<file path="config.mk">
export PLATFORM = asap7
export DESIGN_NAME = prescaled_mode_counter_flat
export DESIGN_NICKNAME = d
export VERILOG_FILES = /design/src/rtl/prescaled_mode_counter_if.sv /design/src/rtl/prescaled_mode_counter.sv /design/src/flat_wrapper.sv
export SDC_FILE = /design/constraint.sdc
export NUM_CORES = 1
export LEC_CHECK = 0
export BUFFER_PORTS_ARGS = -buffer_cell BUFx4_ASAP7_75t_R
export CORE_AREA = 1.5 1.5 7.7 7.9
export CORNER = WC
export DETAILED_ROUTE_END_ITERATION = 8
export DIE_AREA = 0 0 9.2 9.4
export SLEW_MARGIN = 10
export SYNTH_ARGS = -nofsm -noshare
export SYNTH_HDL_FRONTEND = slang
export SYNTH_SLANG_ARGS = --single-unit
</file>
<file path="constraint.sdc">
# times in ps, capacitances in fF
create_clock -name clk_in -period 343 [get_ports clk_in]
set_clock_uncertainty 20 [all_clocks]
set_input_delay 51.45 -clock clk_in [delete_from_list [all_inputs] [get_ports clk_in]]
set_output_delay 51.45 -clock clk_in [all_outputs]
set_load 1 [all_outputs]
</file>
<file path="src/rtl/prescaled_mode_counter_if.sv">
// Control and status bundle for prescaled_mode_counter.
// The master modport drives controls; the slave modport is the counter side.
interface prescaled_mode_counter_if #(
    parameter int OUT_WIDTH = 4
);
    logic                 en_in;
    logic                 dir_in;
    logic [1:0]           mode_in;
    logic                 load_in;
    logic [OUT_WIDTH-1:0] load_val_in;
    logic [OUT_WIDTH-1:0] out;
    logic                 tick_out;
    logic                 tc_out;
    logic                 dir_out;

    modport master (
        output en_in, dir_in, mode_in, load_in, load_val_in,
        input  out, tick_out, tc_out, dir_out
    );

    modport slave (
        input  en_in, dir_in, mode_in, load_in, load_val_in,
        output out, tick_out, tc_out, dir_out
    );
endinterface

</file>
<file path="src/rtl/prescaled_mode_counter.sv">
// Prescaled step counter with wrap / saturate / bounce modes, load, and strobes.
// state  | meaning
// B_UP   | bounce mode is currently stepping toward MAX
// B_DOWN | bounce mode is currently stepping toward MIN
module prescaled_mode_counter #(
    parameter int TIMING_SCALE = 24,
    parameter int OUT_WIDTH    = 4,
    parameter int MIN          = 0,
    parameter int MAX          = 2**OUT_WIDTH-1,
    parameter int STEP         = 1
) (
    input  logic                    clk_in,
    input  logic                    rst_in,
    prescaled_mode_counter_if.slave bus
);
    localparam int PW = $clog2(TIMING_SCALE) + 1;
    localparam int W  = OUT_WIDTH + 1;

    localparam logic [PW-1:0]        PRESC_LAST = PW'(TIMING_SCALE - 1);
    localparam logic [OUT_WIDTH-1:0] MIN_O      = OUT_WIDTH'(MIN);
    localparam logic [OUT_WIDTH-1:0] MAX_O      = OUT_WIDTH'(MAX);
    localparam logic [OUT_WIDTH-1:0] STEP_O     = OUT_WIDTH'(STEP);
    localparam logic [W-1:0]         MIN_X      = W'(MIN);
    localparam logic [W-1:0]         MAX_X      = W'(MAX);
    localparam logic [W-1:0]         STEP_X     = W'(STEP);

    typedef enum logic {B_UP = 1'b0, B_DOWN = 1'b1} bounce_t;

    bounce_t              b_state, b_next, b_eff;
    logic [PW-1:0]        presc;
    logic [OUT_WIDTH-1:0] cnt, step_val, dn_o, load_clamped;
    logic [W-1:0]         cnt_x, up_x;
    logic                 tick_int, step_tc, advance;
    logic                 under_lt, under_le, tick_r, tc_r, dir_r;

    assign tick_int = bus.en_in && (presc == PRESC_LAST);
    assign advance  = tick_int && !bus.load_in;

    always_ff @(posedge clk_in) begin
        if (rst_in)
            b_state <= B_UP;
        else if (advance)
            b_state <= b_next;
    end

    // Step arithmetic carries one extra bit so up/down bound checks cannot alias.
    always_comb begin
        cnt_x    = {1'b0, cnt};
        up_x     = cnt_x + STEP_X;
        dn_o     = cnt - STEP_O;
        under_lt = cnt_x <  (MIN_X + STEP_X);
        under_le = cnt_x <= (MIN_X + STEP_X);
        step_val = cnt;
        step_tc  = 1'b0;
        b_next   = b_state;
        case (bus.mode_in)
            2'b01: begin
                if (!bus.dir_in) begin
                    if (up_x >= MAX_X) begin
                        step_val = MAX_O;
                        step_tc  = (cnt != MAX_O);
                    end else begin
                        step_val = up_x[OUT_WIDTH-1:0];
                    end
                end else begin
                    if (under_le) begin
                        step_val = MIN_O;
                        step_tc  = (cnt != MIN_O);
                    end else begin
                        step_val = dn_o;
                    end
                end
            end
            2'b10: begin
                if (b_state == B_UP) begin
                    if (up_x >= MAX_X) begin
                        step_val = MAX_O;
                        step_tc  = 1'b1;
                        b_next   = B_DOWN;
                    end else begin
                        step_val = up_x[OUT_WIDTH-1:0];
                    end
                end else begin
                    if (under_le) begin
                        step_val = MIN_O;
                        step_tc  = 1'b1;
                        b_next   = B_UP;
                    end else begin
                        step_val = dn_o;
                    end
                end
            end
            default: begin
                if (!bus.dir_in) begin
                    if (up_x > MAX_X) begin
                        step_val = MIN_O;
                        step_tc  = 1'b1;
                    end else begin
                        step_val = up_x[OUT_WIDTH-1:0];
                    end
                end else begin
                    if (under_lt) begin
                        step_val = MAX_O;
                        step_tc  = 1'b1;
                    end else begin
                        step_val = dn_o;
                    end
                end
            end
        endcase

        b_eff = advance ? b_next : b_state;

        if (bus.load_val_in < MIN_O)
            load_clamped = MIN_O;
        else if (bus.load_val_in > MAX_O)
            load_clamped = MAX_O;
        else
            load_clamped = bus.load_val_in;
    end

    always_ff @(posedge clk_in) begin
        if (rst_in) begin
            presc  <= '0;
            cnt    <= MIN_O;
            tick_r <= 1'b0;
            tc_r   <= 1'b0;
            dir_r  <= 1'b0;
        end else begin
            dir_r <= (bus.mode_in == 2'b10) ? (b_eff == B_DOWN) : bus.dir_in;
            if (bus.load_in) begin
                presc  <= '0;
                cnt    <= load_clamped;
                tick_r <= 1'b0;
                tc_r   <= 1'b0;
            end else if (tick_int) begin
                presc  <= '0;
                cnt    <= step_val;
                tick_r <= 1'b1;
                tc_r   <= step_tc;
            end else begin
                if (bus.en_in)
                    presc <= presc + PW'(1);
                tick_r <= 1'b0;
                tc_r   <= 1'b0;
            end
        end
    end

    assign bus.out      = cnt;
    assign bus.tick_out = tick_r;
    assign bus.tc_out   = tc_r;
    assign bus.dir_out  = dir_r;
endmodule

</file>
<file path="src/flat_wrapper.sv">
// flat-port wrapper written by rule: the top's interface ports become plain ports
module prescaled_mode_counter_flat 
#(
    parameter int TIMING_SCALE = 24,
    parameter int OUT_WIDTH    = 4,
    parameter int MIN          = 0,
    parameter int MAX          = 2**OUT_WIDTH-1,
    parameter int STEP         = 1
)
  (clk_in, rst_in, bus_en_in, bus_dir_in, bus_mode_in, bus_load_in, bus_load_val_in, bus_out, bus_tick_out, bus_tc_out, bus_dir_out);
  prescaled_mode_counter_if #(.OUT_WIDTH(OUT_WIDTH)) bus_i ();
  input  logic clk_in;
  input  logic rst_in;
  input wire logic [$bits(bus_i.en_in)-1:0] bus_en_in;
  input wire logic [$bits(bus_i.dir_in)-1:0] bus_dir_in;
  input wire logic [$bits(bus_i.mode_in)-1:0] bus_mode_in;
  input wire logic [$bits(bus_i.load_in)-1:0] bus_load_in;
  input wire logic [$bits(bus_i.load_val_in)-1:0] bus_load_val_in;
  output wire logic [$bits(bus_i.out)-1:0] bus_out;
  output wire logic [$bits(bus_i.tick_out)-1:0] bus_tick_out;
  output wire logic [$bits(bus_i.tc_out)-1:0] bus_tc_out;
  output wire logic [$bits(bus_i.dir_out)-1:0] bus_dir_out;
  assign bus_i.en_in = bus_en_in;
  assign bus_i.dir_in = bus_dir_in;
  assign bus_i.mode_in = bus_mode_in;
  assign bus_i.load_in = bus_load_in;
  assign bus_i.load_val_in = bus_load_val_in;
  assign bus_out = bus_i.out;
  assign bus_tick_out = bus_i.tick_out;
  assign bus_tc_out = bus_i.tc_out;
  assign bus_dir_out = bus_i.dir_out;
  prescaled_mode_counter #(.TIMING_SCALE(TIMING_SCALE), .OUT_WIDTH(OUT_WIDTH), .MIN(MIN), .MAX(MAX), .STEP(STEP)) u_core (.clk_in(clk_in), .rst_in(rst_in), .bus(bus_i));
endmodule
</file>
==> results of run 1 <==
-- cell families after synthesis --
group / count (synthesis)
AOI/OAI and AO/OA: 26
DFF: 14
buffers and inverters: 27
and+or+nand+nor: 54
xor gates and xnor gates: 7
-- per-layer routing --
metal | vias to the layer above | wire length [um]
M4 | 8 | 24
M5 | 0 | 9
M6 | 0 | 0
M3 | 43 | 152
M7 | - | 0
M2 | 686 | 132
M1 | 533 | -
-- layout by cell type (no fill, tap or decap) --
master,instances
BUFx2_ASAP7_75t_R,26
INVx1_ASAP7_75t_R,19
BUFx4_ASAP7_75t_R,15
DFFHQNx1_ASAP7_75t_R,14
OR3x1_ASAP7_75t_R,12
AND3x1_ASAP7_75t_R,11
NAND2x1_ASAP7_75t_R,8
AO21x1_ASAP7_75t_R,7
OR4x1_ASAP7_75t_R,6
OA21x2_ASAP7_75t_R,6
AND2x2_ASAP7_75t_R,5
XNOR2x2_ASAP7_75t_R,5
BUFx6f_ASAP7_75t_R,5
BUFx3_ASAP7_75t_R,5
AND4x1_ASAP7_75t_R,4
NOR2x1_ASAP7_75t_R,4
OA211x2_ASAP7_75t_R,3
NAND3x1_ASAP7_75t_R,3
AO32x1_ASAP7_75t_R,3
INVx2_ASAP7_75t_R,2
OAI21x1_ASAP7_75t_R,2
OR2x2_ASAP7_75t_R,1
XOR2x1_ASAP7_75t_R,1
AO221x1_ASAP7_75t_R,1
XOR2x2_ASAP7_75t_R,1
AOI21x1_ASAP7_75t_R,1
AO31x2_ASAP7_75t_R,1
AOI22x1_ASAP7_75t_R,1
OAI22x1_ASAP7_75t_R,1
BUFx4f_ASAP7_75t_R,1
-- power by group through the flow --
stage / sequential, mW / clock, mW / combinational (mW)
3_5_place_dp: 0.0418 / 0 / 0.0244
2_1_floorplan: 0.0413 / 0 / 0.0167
6_report: 0.0400 / 0.0232 / 0.0264
3_3_place_gp: 0.0418 / 0 / 0.0242
5_1_grt: 0.0400 / 0.0253 / 0.0274
4_1_cts: 0.0403 / 0.0238 / 0.0253
-- worst min path at each step --
stage,cells after the start,start,slack [ps],endpoint
6_report,3,rst_in,14,u_core.bus.dir_out$_SDFF_PP0_
5_1_grt,3,rst_in,10,u_core.bus.dir_out$_SDFF_PP0_
4_1_cts,3,rst_in,13,u_core.bus.dir_out$_SDFF_PP0_
3_5_place_dp,2,rst_in,67,u_core.bus.dir_out$_SDFF_PP0_
3_3_place_gp,2,rst_in,67,u_core.bus.dir_out$_SDFF_PP0_
2_1_floorplan,1,rst_in,24,u_core.bus.dir_out$_SDFF_PP0_
-- through the flow --
| step | cell area (um^2) | power, mW | setup WS (ps) | util (%) | setup TNS, ps |
|---|---|---|---|---|---|
| after global routing | 20.3 | 0.0927 | -30.8 | 53.0 | -207 |
| final | 20.3 | 0.0896 | -25.6 | 53.0 | -152 |
| after global placement | 19.4 | 0.0661 | -20.9 | 50.7 | -98.8 |
| after floorplan | 14.8 | 0.0580 | -28.0 | - | -86.4 |
| after detailed placement | 19.4 | 0.0662 | -22.3 | 50.7 | -114 |
| after CTS | 20.0 | 0.0893 | -22.7 | 52.3 | -146 |
-- area by class of cell --
| class | instances | share of cell area [%] |
|---|---|---|
| multi-input cells | 87 | 45.3 |
| repair buffers | 48 | 21.6 |
| flip-flops and latches | 14 | 20.2 |
| well taps | 46 | 6.62 |
| inverters | 21 | 4.68 |
| clock buffers | 4 | 1.66 |
-- worst register-to-register path, stage delays in order, from the launching register on --
cell,delay [ps]
DFFHQNx1_ASAP7_75t_R,119
NAND3x1_ASAP7_75t_R,31
OR3x1_ASAP7_75t_R,47
AO32x1_ASAP7_75t_R,50
OR4x1_ASAP7_75t_R,59
AO32x1_ASAP7_75t_R,44
-- sequential cells by signal, summed over array words and instances (netlist names) --
| signal | count |
|---|---|
| u_core.b_state | 1 |
| u_core.bus.out | 4 |
| u_core.bus.tc_out | 1 |
| u_core.presc | 6 |
| u_core.bus.tick_out | 1 |
| u_core.bus.dir_out | 1 |
-- cell usage after synthesis, types with 2 or more instances --
library cell          number
AND3x1_ASAP7_75t_R        11
INVx1_ASAP7_75t_R         21
AO32x1_ASAP7_75t_R         3
OR4x1_ASAP7_75t_R          6
NAND2x1_ASAP7_75t_R        8
OAI21x1_ASAP7_75t_R        2
NAND3x1_ASAP7_75t_R        3
AO21x1_ASAP7_75t_R         7
DFFHQNx1_ASAP7_75t_R      14
AND2x2_ASAP7_75t_R         5
XNOR2x2_ASAP7_75t_R        5
NOR2x1_ASAP7_75t_R         4
BUFx4f_ASAP7_75t_R         2
OR3x1_ASAP7_75t_R         12
OA21x2_ASAP7_75t_R         6
AND4x1_ASAP7_75t_R         4
OA211x2_ASAP7_75t_R        3
BUFx2_ASAP7_75t_R          2
-- what timing repair did --
action                                 in CTS  in global routing
gates resized for setup                     8                  4
pin swaps                                   4                  2
setup buffers                               1                  1
endpoints found under the hold margin       2                  0
gates cloned                                0                  0
hold buffers                                1                  0
setup endpoints to repair                  12                 12
==> PnR_summary.wiki, run 1 <==
{| class="wikitable"
! Metric !! Value
|-
| Outcome || finished, violations left
|-
| Violated checks || setup timing
|-
| Mean routed wirelength per cell || roughly 1.4 um
|-
| Mapped cell area || roughly 15 um^2
|-
| Final hold violations || 0
|-
| Non-filler cells in the finished layout || 220
|-
| Signed area change from the synthesized netlist to the final layout || 37.0%
|-
| Final min period || between 300 and 400 ps
|-
| Post-synthesis share of cell area spent on xor and xnor gates || a little under 8%
|-
| Tightest Pin Transition || roughly 97 ps
|-
| Die Span X || a little over 9 um
|-
| Simple-Gate Fraction of Synth Area || roughly a third
|-
| Clk buf depth || 2
|-
| Clock group share of total power || 25.9%
|-
| Final setup fails || 9
|-
| TritonCTS sink count || 14
|-
| Reg2reg path depth || 5
|-
| F_max || 2710 MHz
|-
| Launching element type of the critical path || register
|-
| Fraction of synthesis flops using an asynchronous set or reset pin || 0%
|-
| Total gr overflow || 0
|-
| Pre-antenna DRT Iters || 2
|-
| Number of DRC markers after the initial detailed-route iteration || 23
|-
| Biggest area consumer among synthesized cells || DFFHQNx1_ASAP7_75t_R
|-
| Count of cell types in the netlist || 28
|-
| Slew margin rel. || 69.8%
|-
| Synth Net Count || 139
|-
| Synthesized area divided by synthesized cell count || approximately 0.12 um^2
|-
| Largest stage delay, worst path || ~120 ps
|-
| Comb power frac || slightly below 30%
|-
| Final max-slew violation count || 0
|-
| Global-route wire length before repair || around 530 um
|-
| Clock buffer count from CTS || 3
|-
| Level count of the clock H-tree || 1
|-
| CP delay by family, top || simple AND/OR/NAND/NOR gates
|-
| Top cell type's share of synthesized area || 27.6%
|-
| HPWL Detailed || roughly 260 um
|-
| CP arrival || between 400 and 500 ps
|-
| Clock root buffer || BUFx2_ASAP7_75t_R
|-
| Critical path cell sequence || NAND3x1, OR3x1, AO32x1, OR4x1, AO32x1
|-
| CTS tree || done
|-
| Buffers plus inverters on the worst setup path || 0
|-
| Standard cell core area || roughly 38 um^2
|-
| Flop and latch count out of synthesis || 14
|-
| CP dominant cell by count || AO32x1_ASAP7_75t_R
|-
| Switching power || 0.0243 mW
|-
| Port bufs || 17
|-
| Clock transition time at the flip-flop clock pins of the worst setup and hold paths || between 40 and 50 ps
|-
| Largest net degree at the start of global routing || 10
|-
| Leakage power || 272 nW
|-
| Post-route DRC || 0
|-
| Antenna-violating nets left || 0
|-
| Worst r2r src || u_core.bus.out[2]$_SDFFE_PP0P_
|-
| Via count of the first global-routing pass || between 1000 and 1500
|-
| Top post-synthesis cells by area || DFFHQNx1_ASAP7_75t_R (28%), OR3x1_ASAP7_75t_R (7.1%), AND3x1_ASAP7_75t_R (6.5%), INVx1_ASAP7_75t_R (6.2%), XNOR2x2_ASAP7_75t_R (5.4%)
|-
| Warning count from the yosys run || 1
|-
| Crit-path max FO || 6
|-
| Main combinational cell family by area after synthesis || simple AND/OR/NAND/NOR gates
|-
| Max-capacitance violation count || 0
|-
| Net switching fraction of the power || between 20% and 30%
|-
| Register area share after synthesis || about 28%
|-
| Standard cell with the maximum stage delay on the critical path || DFFHQNx1_ASAP7_75t_R
|-
| Filler Cell Count || 226
|-
| Crit Reg-Reg Endpoint || u_core.bus.out[1]$_SDFFE_PP0P_
|-
| Count of mapped cells out of synthesis || between 100 and 150
|-
| Peak ir drop on the vdd network || between 1.5 and 2 mV
|-
| Total global routing track utilization || under 10%
|-
| Cell-internal power || about 0.065 mW
|-
| Post-synthesis adder-cell area fraction || 0%
|-
| Layer with the highest usage after global routing || M2
|-
| IO Pins || 18
|-
| Category of the worst setup path capture point || register
|-
| Number of diodes || 0
|-
| Last element of the critical path || u_core.bus.out[1]$_SDFFE_PP0P_
|-
| Fraction of layout instances using a drive strength above 1 || between 40% and 50%
|-
| Total Die Area || slightly below 90 um^2
|-
| Class of the worst hold path || in -> reg
|-
| Part of the cycle the worst path needs || 107%
|-
| Gpl congestion || just under 0.5
|-
| Post-route worst hold slack || between 10 and 15 ps
|-
| Total Routed Length || ~320 um
|-
| Clock latency on the worst-skew pair || 63 ps
|-
| Initial Utilization || around 39%
|-
| M2 track utilization from global routing || about a tenth
|-
| # placed instances || roughly 210
|-
| Compound-cell area share of the yosys netlist || between 15 and 20%
|-
| Sequential cell area || roughly 4.1 um^2
|-
| M4 routing resource usage after global routing || about 2.3%
|-
| Power density over the cells || around 4400 nW/um^2
|-
| Instance count on the critical path || 5
|-
| Die Height || around 9.4 um
|-
| Worst setup path start || u_core.bus.out[2]$_SDFFE_PP0P_
|-
| Final WS setup || -25.6 ps
|-
| Fraction of power consumed by sequential logic || 44.7%
|-
| Minimum setup slack among reg-to-reg paths || -26 ps
|-
| Number of core rows || 23
|-
| Footprint of the multi-input gates || between 9 and 10 um^2
|-
| Routed vias || ~1300
|-
| Classification of the worst setup path || reg -> reg
|-
| Main flop type after synthesis || DFFHQNx1_ASAP7_75t_R
|-
| Setup repair after global routing missed its margin || true
|-
| Required @ worst endpoint || a little under 400 ps
|-
| Vias per cell || a little under 6
|-
| M3 usage || about 9.1%
|-
| Final net count || 186
|}
No activity file was read; power rests on OpenSTA's default activity.
==> run 2, diff against run 1 <==
--- a/config.mk
+++ b/config.mk
@@ -6,10 +6,12 @@
 export NUM_CORES = 1
 export LEC_CHECK = 0
 export BUFFER_PORTS_ARGS = -buffer_cell BUFx4_ASAP7_75t_R
-export CORE_AREA = 1.5 1.5 7.7 7.9
+export CORE_AREA = 1.5 1.5 7.3 7.5
 export CORNER = WC
+export CTS_CLUSTER_DIAMETER = 8
 export DETAILED_ROUTE_END_ITERATION = 8
-export DIE_AREA = 0 0 9.2 9.4
+export DIE_AREA = 0 0 8.8 9
+export PLACE_DENSITY = 0.69
 export SLEW_MARGIN = 10
 export SYNTH_ARGS = -nofsm -noshare
 export SYNTH_HDL_FRONTEND = slang
==> run 2 against run 1 <==
  * Flip-flop and latch count unchanged
  * Cell area increased by 3.4%
  * Sequential share of layout area fell by 0.66 points
  * Fmax fell by 1.9%
  * Critical path depth did not move
  * Highest routed layer unchanged
  * The run still ends with setup timing unresolved
  * Critical endpoint unchanged
  * Utilization grew 11 points
==> PnR_summary.wiki, run 2 (synthesis results as in run 1) <==
{| class="wikitable"
! Metric !! Value
|-
| Setup repair after global routing missed its margin || true
|-
| Worst r2r src || u_core.bus.out[2]$_SDFFE_PP0P_
|-
| Class of the worst hold path || in -> reg
|-
| Crit-path max FO || 7 (+1)
|-
| Worst setup path start || u_core.bus.out[2]$_SDFFE_PP0P_
|-
| Required @ worst endpoint || 386 ps (about the same)
|-
| Largest register by flop count || u_core.presc
|-
| HPWL Detailed || 261 um (-1.5%)
|-
| Final max-slew violation count || 0 (unchanged)
|-
| Setup TNS || -173 ps (-20.5 ps)
|-
| Clk buf depth || 2 (unchanged)
|-
| Clock transition time at the flip-flop clock pins of the worst setup and hold paths || 42 ps (about the same)
|-
| Final setup fails || 10 (+1)
|-
| Max-capacitance violation count || 0 (unchanged)
|-
| Peak ir drop on the vdd network || 3.56 mV (+98%)
|-
| Number of flip-flops under the largest register name || 6 (unchanged)
|-
| Crit Reg-Reg Endpoint || u_core.bus.out[1]$_SDFFE_PP0P_
|-
| Number of core rows || 21 (-8.7%)
|-
| Total gr overflow || 0 (unchanged)
|-
| Slew margin rel. || 68.1% (-1.7 points)
|-
| Leakage power || 289 nW (+6.0%)
|-
| Outcome || finished, violations left
|-
| Clock latency on the worst-skew pair || 65 ps (+2 ps)
|-
| TritonCTS sink count || 14 (unchanged)
|-
| Final net count || 197 (+5.9%)
|-
| Launching element type of the critical path || register
|-
| Final core utilization || 63.9% (+11 points)
|-
| IO Pins || 18 (unchanged)
|-
| Signed area change from the synthesized netlist to the final layout || 41.6%
|-
| Antenna-violating nets left || 0 (unchanged)
|-
| Total global routing track utilization || 5.29% (+0.65 points)
|-
| Clock root buffer || BUFx2_ASAP7_75t_R
|-
| Total Routed Length || 336 um (+5.7%)
|-
| Total Die Area || 79.2 um^2 (-8.4%)
|-
| Violated checks || setup timing
|-
| Pre-antenna DRT Iters || 2 (unchanged)
|-
| F_max || 2660 MHz (-1.9%)
|-
| Vias per cell || 6.00 (+3.9%)
|-
| Tightest Pin Transition || 102 ps (+5.55 ps)
|-
| Total Power Consumption || 0.0924 mW (+3.1%)
|-
| Final WS setup || -32.6 ps (-7.06 ps)
|-
| Gpl congestion || 0.489 (+1.4%)
|-
| Die Span X || 8.80 um (-4.3%)
|-
| Last element of the critical path || u_core.bus.out[1]$_SDFFE_PP0P_
|-
| Post-route DRC || 0 (unchanged)
|-
| CP arrival || 418 ps (+7 ps)
|-
| Die Height || 9 um (-4.3%)
|-
| Power density over the cells || 4410 nW/um^2 (-0.30%)
|-
| Routed vias || 1362 (+7.2%)
|-
| Clock buffer count from CTS || 3 (unchanged)
|-
| Initial Utilization || 45.1% (+6.5 points)
|-
| Reg2reg path depth || 5 (unchanged)
|-
| Port bufs || 17 (unchanged)
|-
| Mean routed wirelength per cell || 1.48 um (+2.4%)
|-
| Standard cell core area || 32.8 um^2 (-14%)
|-
| Number of DRC markers after the initial detailed-route iteration || 20 (-13%)
|-
| Minimum setup slack among reg-to-reg paths || -33 ps (-7 ps)
|-
| Category of the worst setup path capture point || register
|-
| CTS tree || done
|-
| Filler Cell Count || 190 (-16%)
|-
| Global-route wire length before repair || 546 um (+3.8%)
|-
| Most frequent cells in the layout || BUFx2_ASAP7_75t_R (36), INVx1_ASAP7_75t_R (18), BUFx4_ASAP7_75t_R (14), DFFHQNx1_ASAP7_75t_R (14), OR3x1_ASAP7_75t_R (12)
|-
| Commonest non-fill, non-tap cell in the layout || BUFx2_ASAP7_75t_R
|-
| Final min period || 376 ps (+7.06 ps)
|-
| Final hold violations || 0 (unchanged)
|-
| Part of the cycle the worst path needs || 110% (+2.1 points)
|-
| Number of diodes || 0 (unchanged)
|-
| Largest net degree at the start of global routing || 10 (unchanged)
|-
| Level count of the clock H-tree || 1 (unchanged)
|-
| Fraction of layout instances using a drive strength above 1 || 47.6% (+3.9 points)
|-
| Non-filler cells in the finished layout || 227 (+3.2%)
|-
| Via count of the first global-routing pass || 1249 (+2.9%)
|-
| Classification of the worst setup path || reg -> reg
|-
| # placed instances || 212 (-0.47%)
|}
==> run 2: routing by layer <==
metal / global-route usage (%) / wire [um] / vias to the layer above
M1: - / - / 554
M2: 11.0 / 135 / 730
M3: 11.2 / 166 / 70
M4: 2.48 / 26 / 8
M5: 0.985 / 8 / 0
M6: 0 / 0 / 0
M7: 0 / 0 / -
==> run 2: worst max-delay path, stage by stage, from the launching register on <==
cell                  delay, ps
DFFHQNx1_ASAP7_75t_R        124
NAND3x1_ASAP7_75t_R          28
OR3x1_ASAP7_75t_R            47
AO32x1_ASAP7_75t_R           52
OR4x1_ASAP7_75t_R            57
AO32x1_ASAP7_75t_R           43
==> run 2: area by class of cell <==
cell class / instances / area [um^2] / area share, %
well taps: 42 / 1.22 / 5.85
multi-input cells: 87 / 9.17 / 43.8
repair buffers: 59 / 5.12 / 24.4
flip-flops and latches: 14 / 4.08 / 19.5
clock buffers: 4 / 0.335 / 1.60
inverters: 21 / 1.01 / 4.81
==> run 2: worst min-delay path by stage <==
stage	slack (ps)	startpoint	to	cells after the start
2_1_floorplan	24	rst_in	u_core.bus.dir_out$_SDFF_PP0_	1
3_3_place_gp	66	rst_in	u_core.bus.dir_out$_SDFF_PP0_	2
3_5_place_dp	67	rst_in	u_core.bus.dir_out$_SDFF_PP0_	2
4_1_cts	10	rst_in	u_core.bus.dir_out$_SDFF_PP0_	3
5_1_grt	8	rst_in	u_core.bus.dir_out$_SDFF_PP0_	3
6_report	12	rst_in	u_core.bus.dir_out$_SDFF_PP0_	3
==> run 2: timing repair <==
action / in CTS / in global routing
setup buffers: 7 / 5
gates resized for setup: 15 / 3
hold buffers: 1 / 0
setup endpoints to repair: 11 / 12
endpoints found under the hold margin: 2 / 0
pin swaps: 8 / 9
==> run 2: power breakdown <==
group	switching, mW	leakage (nW)	internal, mW
combinational	0.0116	248	0.0161
sequential	0.00126	36.3	0.0390
clock	0.0131	4.71	0.0111
total	0.0259	289	0.0662
==> run 2: per-stage QoR <==
stage	hold slack (ps)	worst slack [ps]	instance area (um^2)
after floorplan	23.9	-28.0	14.8
after global placement	66.4	-28.8	19.4
after detailed placement	67.1	-35.1	19.4
after CTS	10.0	-29.7	20.7
after global routing	8.28	-36.5	20.9
final	11.7	-32.6	20.9
==> run 3, diff against run 2 <==
--- a/config.mk
+++ b/config.mk
@@ -5,13 +5,13 @@
 export SDC_FILE = /design/constraint.sdc
 export NUM_CORES = 1
 export LEC_CHECK = 0
-export BUFFER_PORTS_ARGS = -buffer_cell BUFx4_ASAP7_75t_R
-export CORE_AREA = 1.5 1.5 7.3 7.5
+export BUFFER_PORTS_ARGS = -buffer_cell BUFx2_ASAP7_75t_R
+export CORE_AREA = 1.5 1.5 8.4 6.6
 export CORNER = WC
 export CTS_CLUSTER_DIAMETER = 8
 export DETAILED_ROUTE_END_ITERATION = 8
-export DIE_AREA = 0 0 8.8 9
-export PLACE_DENSITY = 0.69
+export DIE_AREA = 0 0 9.9 8.1
+export PLACE_DENSITY = 0.75
 export SLEW_MARGIN = 10
 export SYNTH_ARGS = -nofsm -noshare
 export SYNTH_HDL_FRONTEND = slang
==> run 3 against run 2 <==
  * The flow still finishes with violations (setup timing)
  * Global-route usage is essentially flat
  * Critical path depth did not move
  * Worst hold slack lost 4.7 ps
  * Critical endpoint is now u_core.bus.tc_out$_SDFF_PP0_
==> PnR_summary.wiki, run 3 (synthesis results as in run 1) <==
{| class="wikitable"
! Metric !! Value
|-
| M4 routing resource usage after global routing || 2.11% (-0.37 points)
|-
| F_max || 2720 MHz (+2.0%)
|-
| Largest register by flop count || u_core.presc
|-
| Outcome || finished, violations left
|-
| Fraction of layout instances using a drive strength above 1 || 46.4% (-1.2 points)
|-
| Total Routed Length || 329 um (-2.1%)
|-
| CP arrival || 394 ps (-24 ps)
|-
| Power density over the cells || 4540 nW/um^2 (+2.9%)
|-
| Vias per cell || 6.15 (+2.5%)
|-
| Placement-stage cell area || 18.7 um^2 (-3.8%)
|-
| Pre-antenna DRT Iters || 4 (+2)
|-
| Crit Reg-Reg Endpoint || u_core.bus.tc_out$_SDFF_PP0_
|-
| Crit-path max FO || 6 (-1)
|-
| Worst Hold Depth || 3 (unchanged)
|-
| Die Height || 8.10 um (-10%)
|-
| Max-capacitance violation count || 0 (unchanged)
|-
| Clk buf depth || 2 (unchanged)
|-
| Total Die Area || 80.2 um^2 (+1.2%)
|-
| Clock group share of total power || 26.6% (+0.4 points)
|-
| Port bufs || 17 (unchanged)
|-
| Most frequent cells in the layout || BUFx2_ASAP7_75t_R (48), INVx1_ASAP7_75t_R (19), DFFHQNx1_ASAP7_75t_R (13)
|-
| Final min period || 368 ps (-7.30 ps)
|-
| Reg2reg path depth || 5 (unchanged)
|-
| IO Pins || 18 (unchanged)
|-
| Via count of the first global-routing pass || 1261 (+0.96%)
|-
| HPWL Detailed || 262 um (+0.54%)
|-
| Signed area change from the synthesized netlist to the final layout || 34.5%
|-
| Post-route DRC || 0 (unchanged)
|-
| Peak ir drop on the vdd network || 1.14 mV (-68%)
|-
| Slew margin rel. || 71.2% (+3.1 points)
|-
| Die Span X || 9.90 um (+12%)
|-
| Initial Utilization || 44.4% (-0.77 points)
|-
| Fraction of power consumed by sequential logic || 45.0% (+1.4 points)
|-
| Number of DRC markers after the initial detailed-route iteration || 31 (+55%)
|-
| # placed instances || 205 (-3.3%)
|-
| M3 usage || 10.1% (-1.1 points)
|-
| Final max-slew violation count || 0 (unchanged)
|-
| Level count of the clock H-tree || 1 (unchanged)
|-
| Final core utilization || 59.7% (-4.2 points)
|-
| Cell-internal power || 0.0647 mW (-2.3%)
|-
| Worst Hold Endpoint || u_core.bus.out[0]$_SDFFE_PP0P_
|-
| Category of the worst setup path capture point || register
|-
| Final setup fails || 9 (-1)
|-
| Clock root buffer || BUFx2_ASAP7_75t_R
|-
| Total global routing track utilization || 5.34% (+0.047 points)
|-
| Standard cell core area || 33.3 um^2 (+1.7%)
|-
| Setup repair after global routing missed its margin || true
|-
| Number of diodes || 0 (unchanged)
|-
| Net switching fraction of the power || 28.0% (about the same)
|-
| Layer with the highest usage after global routing || M2
|-
| Final hold violations || 0 (unchanged)
|-
| Mean routed wirelength per cell || 1.52 um (+2.4%)
|-
| Setup TNS || -138 ps (+34.3 ps)
|-
| Non-filler cells in the finished layout || 217 (-4.4%)
|-
| Number of core rows || 18 (-14%)
|-
| Required @ worst endpoint || 369 ps (-17 ps)
|-
| Switching power || 0.0253 mW (-2.3%)
|-
| Post-Layout Inst Area || 19.9 um^2 (-5.0%)
|-
| Comb power frac || 28.5% (-1.7 points)
|-
| Clock latency on the worst-skew pair || 64 ps (about the same)
|-
| Classification of the worst setup path || reg -> reg
|-
| Antenna-violating nets left || 0 (unchanged)
|-
| Launching element type of the critical path || register
|-
| Minimum setup slack among reg-to-reg paths || -25 ps (+7 ps)
|-
| Largest net degree at the start of global routing || 10 (unchanged)
|-
| Hold wc startpoint || bus_load_val_in[0]
|-
| Total Power Consumption || 0.0903 mW (-2.3%)
|-
| Worst r2r src || u_core.bus.out[1]$_SDFFE_PP0P_
|-
| Number of flip-flops under the largest register name || 6 (unchanged)
|-
| Final net count || 193 (-2.0%)
|-
| Clock transition time at the flip-flop clock pins of the worst setup and hold paths || 41 ps (about the same)
|-
| TritonCTS sink count || 14 (unchanged)
|-
| Tightest Pin Transition || 92.3 ps (-9.79 ps)
|-
| M2 track utilization from global routing || 12.1% (+1.1 points)
|-
| CTS tree || done
|-
| Routed vias || 1334 (-2.1%)
|-
| Violated checks || setup timing
|-
| Part of the cycle the worst path needs || 107% (-2.1 points)
|-
| Clock buffer count from CTS || 3 (unchanged)
|-
| Global-route wire length before repair || 559 um (+2.4%)
|-
| Final WS setup || -25.3 ps (+7.30 ps)
|-
| Commonest non-fill, non-tap cell in the layout || BUFx2_ASAP7_75t_R
|-
| Total gr overflow || 0 (unchanged)
|-
| Gpl congestion || 0.504 (+3.2%)
|-
| Class of the worst hold path || in -> reg
|-
| Leakage power || 261 nW (-9.8%)
|}
==> run 3: area by class of cell <==
| class | count | area (um^2) |
|---|---|---|
| Clock buffer | 4 | 0.335 |
| Fill cell | 188 | 13.4 |
| Inverter | 21 | 0.962 |
| Multi-Input combinational cell | 87 | 9.17 |
| Sequential cell | 14 | 4.10 |
| Tap cell | 36 | 1.05 |
| Timing Repair Buffer | 55 | 4.27 |
==> run 3: per-layer routing <==
layer  wire length (um)  share of wire, %
M7                    0                 0
M6                    0                 0
M5                   10               3.0
M4                   49                15
M3                  145                44
M2                  124                38
==> run 3: timing repair <==
action                                 in CTS  in global routing
hold buffers                                1                  0
pin swaps                                   5                 10
setup endpoints to repair                  10                 10
gates resized for setup                     2                  8
endpoints found under the hold margin       2                  0
setup buffers                               3                  5
==> run 3: stage by stage <==
stage / hold slack (ps) / setup slack, ps
4_1_cts: 6.58 / -26.7
2_1_floorplan: 23.9 / -28.0
5_1_grt: 6.13 / -32.2
3_5_place_dp: 65.4 / -26.0
6_report: 6.98 / -25.3
3_3_place_gp: 64.3 / -20.2
==> run 3: worst max path at each step <==
stage / start / slack, ps / to
2_1_floorplan: u_core.bus.out[2]$_SDFFE_PP0P_ / -28 / u_core.bus.out[1]$_SDFFE_PP0P_
3_3_place_gp: u_core.bus.out[2]$_SDFFE_PP0P_ / -20 / u_core.bus.out[2]$_SDFFE_PP0P_
3_5_place_dp: u_core.bus.out[1]$_SDFFE_PP0P_ / -26 / u_core.bus.tc_out$_SDFF_PP0_
4_1_cts: u_core.bus.out[1]$_SDFFE_PP0P_ / -27 / u_core.bus.tc_out$_SDFF_PP0_
5_1_grt: u_core.bus.out[1]$_SDFFE_PP0P_ / -32 / u_core.bus.tc_out$_SDFF_PP0_
6_report: u_core.bus.out[1]$_SDFFE_PP0P_ / -25 / u_core.bus.tc_out$_SDFF_PP0_
==> run 3: power by group through the flow <==
stage,Clock (mW),Sequential (mW),Combinational (mW)
after global routing,0.0250,0.0407,0.0269
final,0.0240,0.0406,0.0257
after detailed placement,0,0.0422,0.0227
after CTS,0.0240,0.0406,0.0234
after floorplan,0,0.0413,0.0167
after global placement,0,0.0422,0.0226
==> run 3: worst max-delay path, stage by stage (launching register included) <==
cell and delay, ps:
DFFHQNx2_ASAP7_75t_R 125, OR3x1_ASAP7_75t_R 62, OR2x2_ASAP7_75t_R 42, OR3x1_ASAP7_75t_R 47, NAND3x1_ASAP7_75t_R 20, OA21x2_ASAP7_75t_R 34
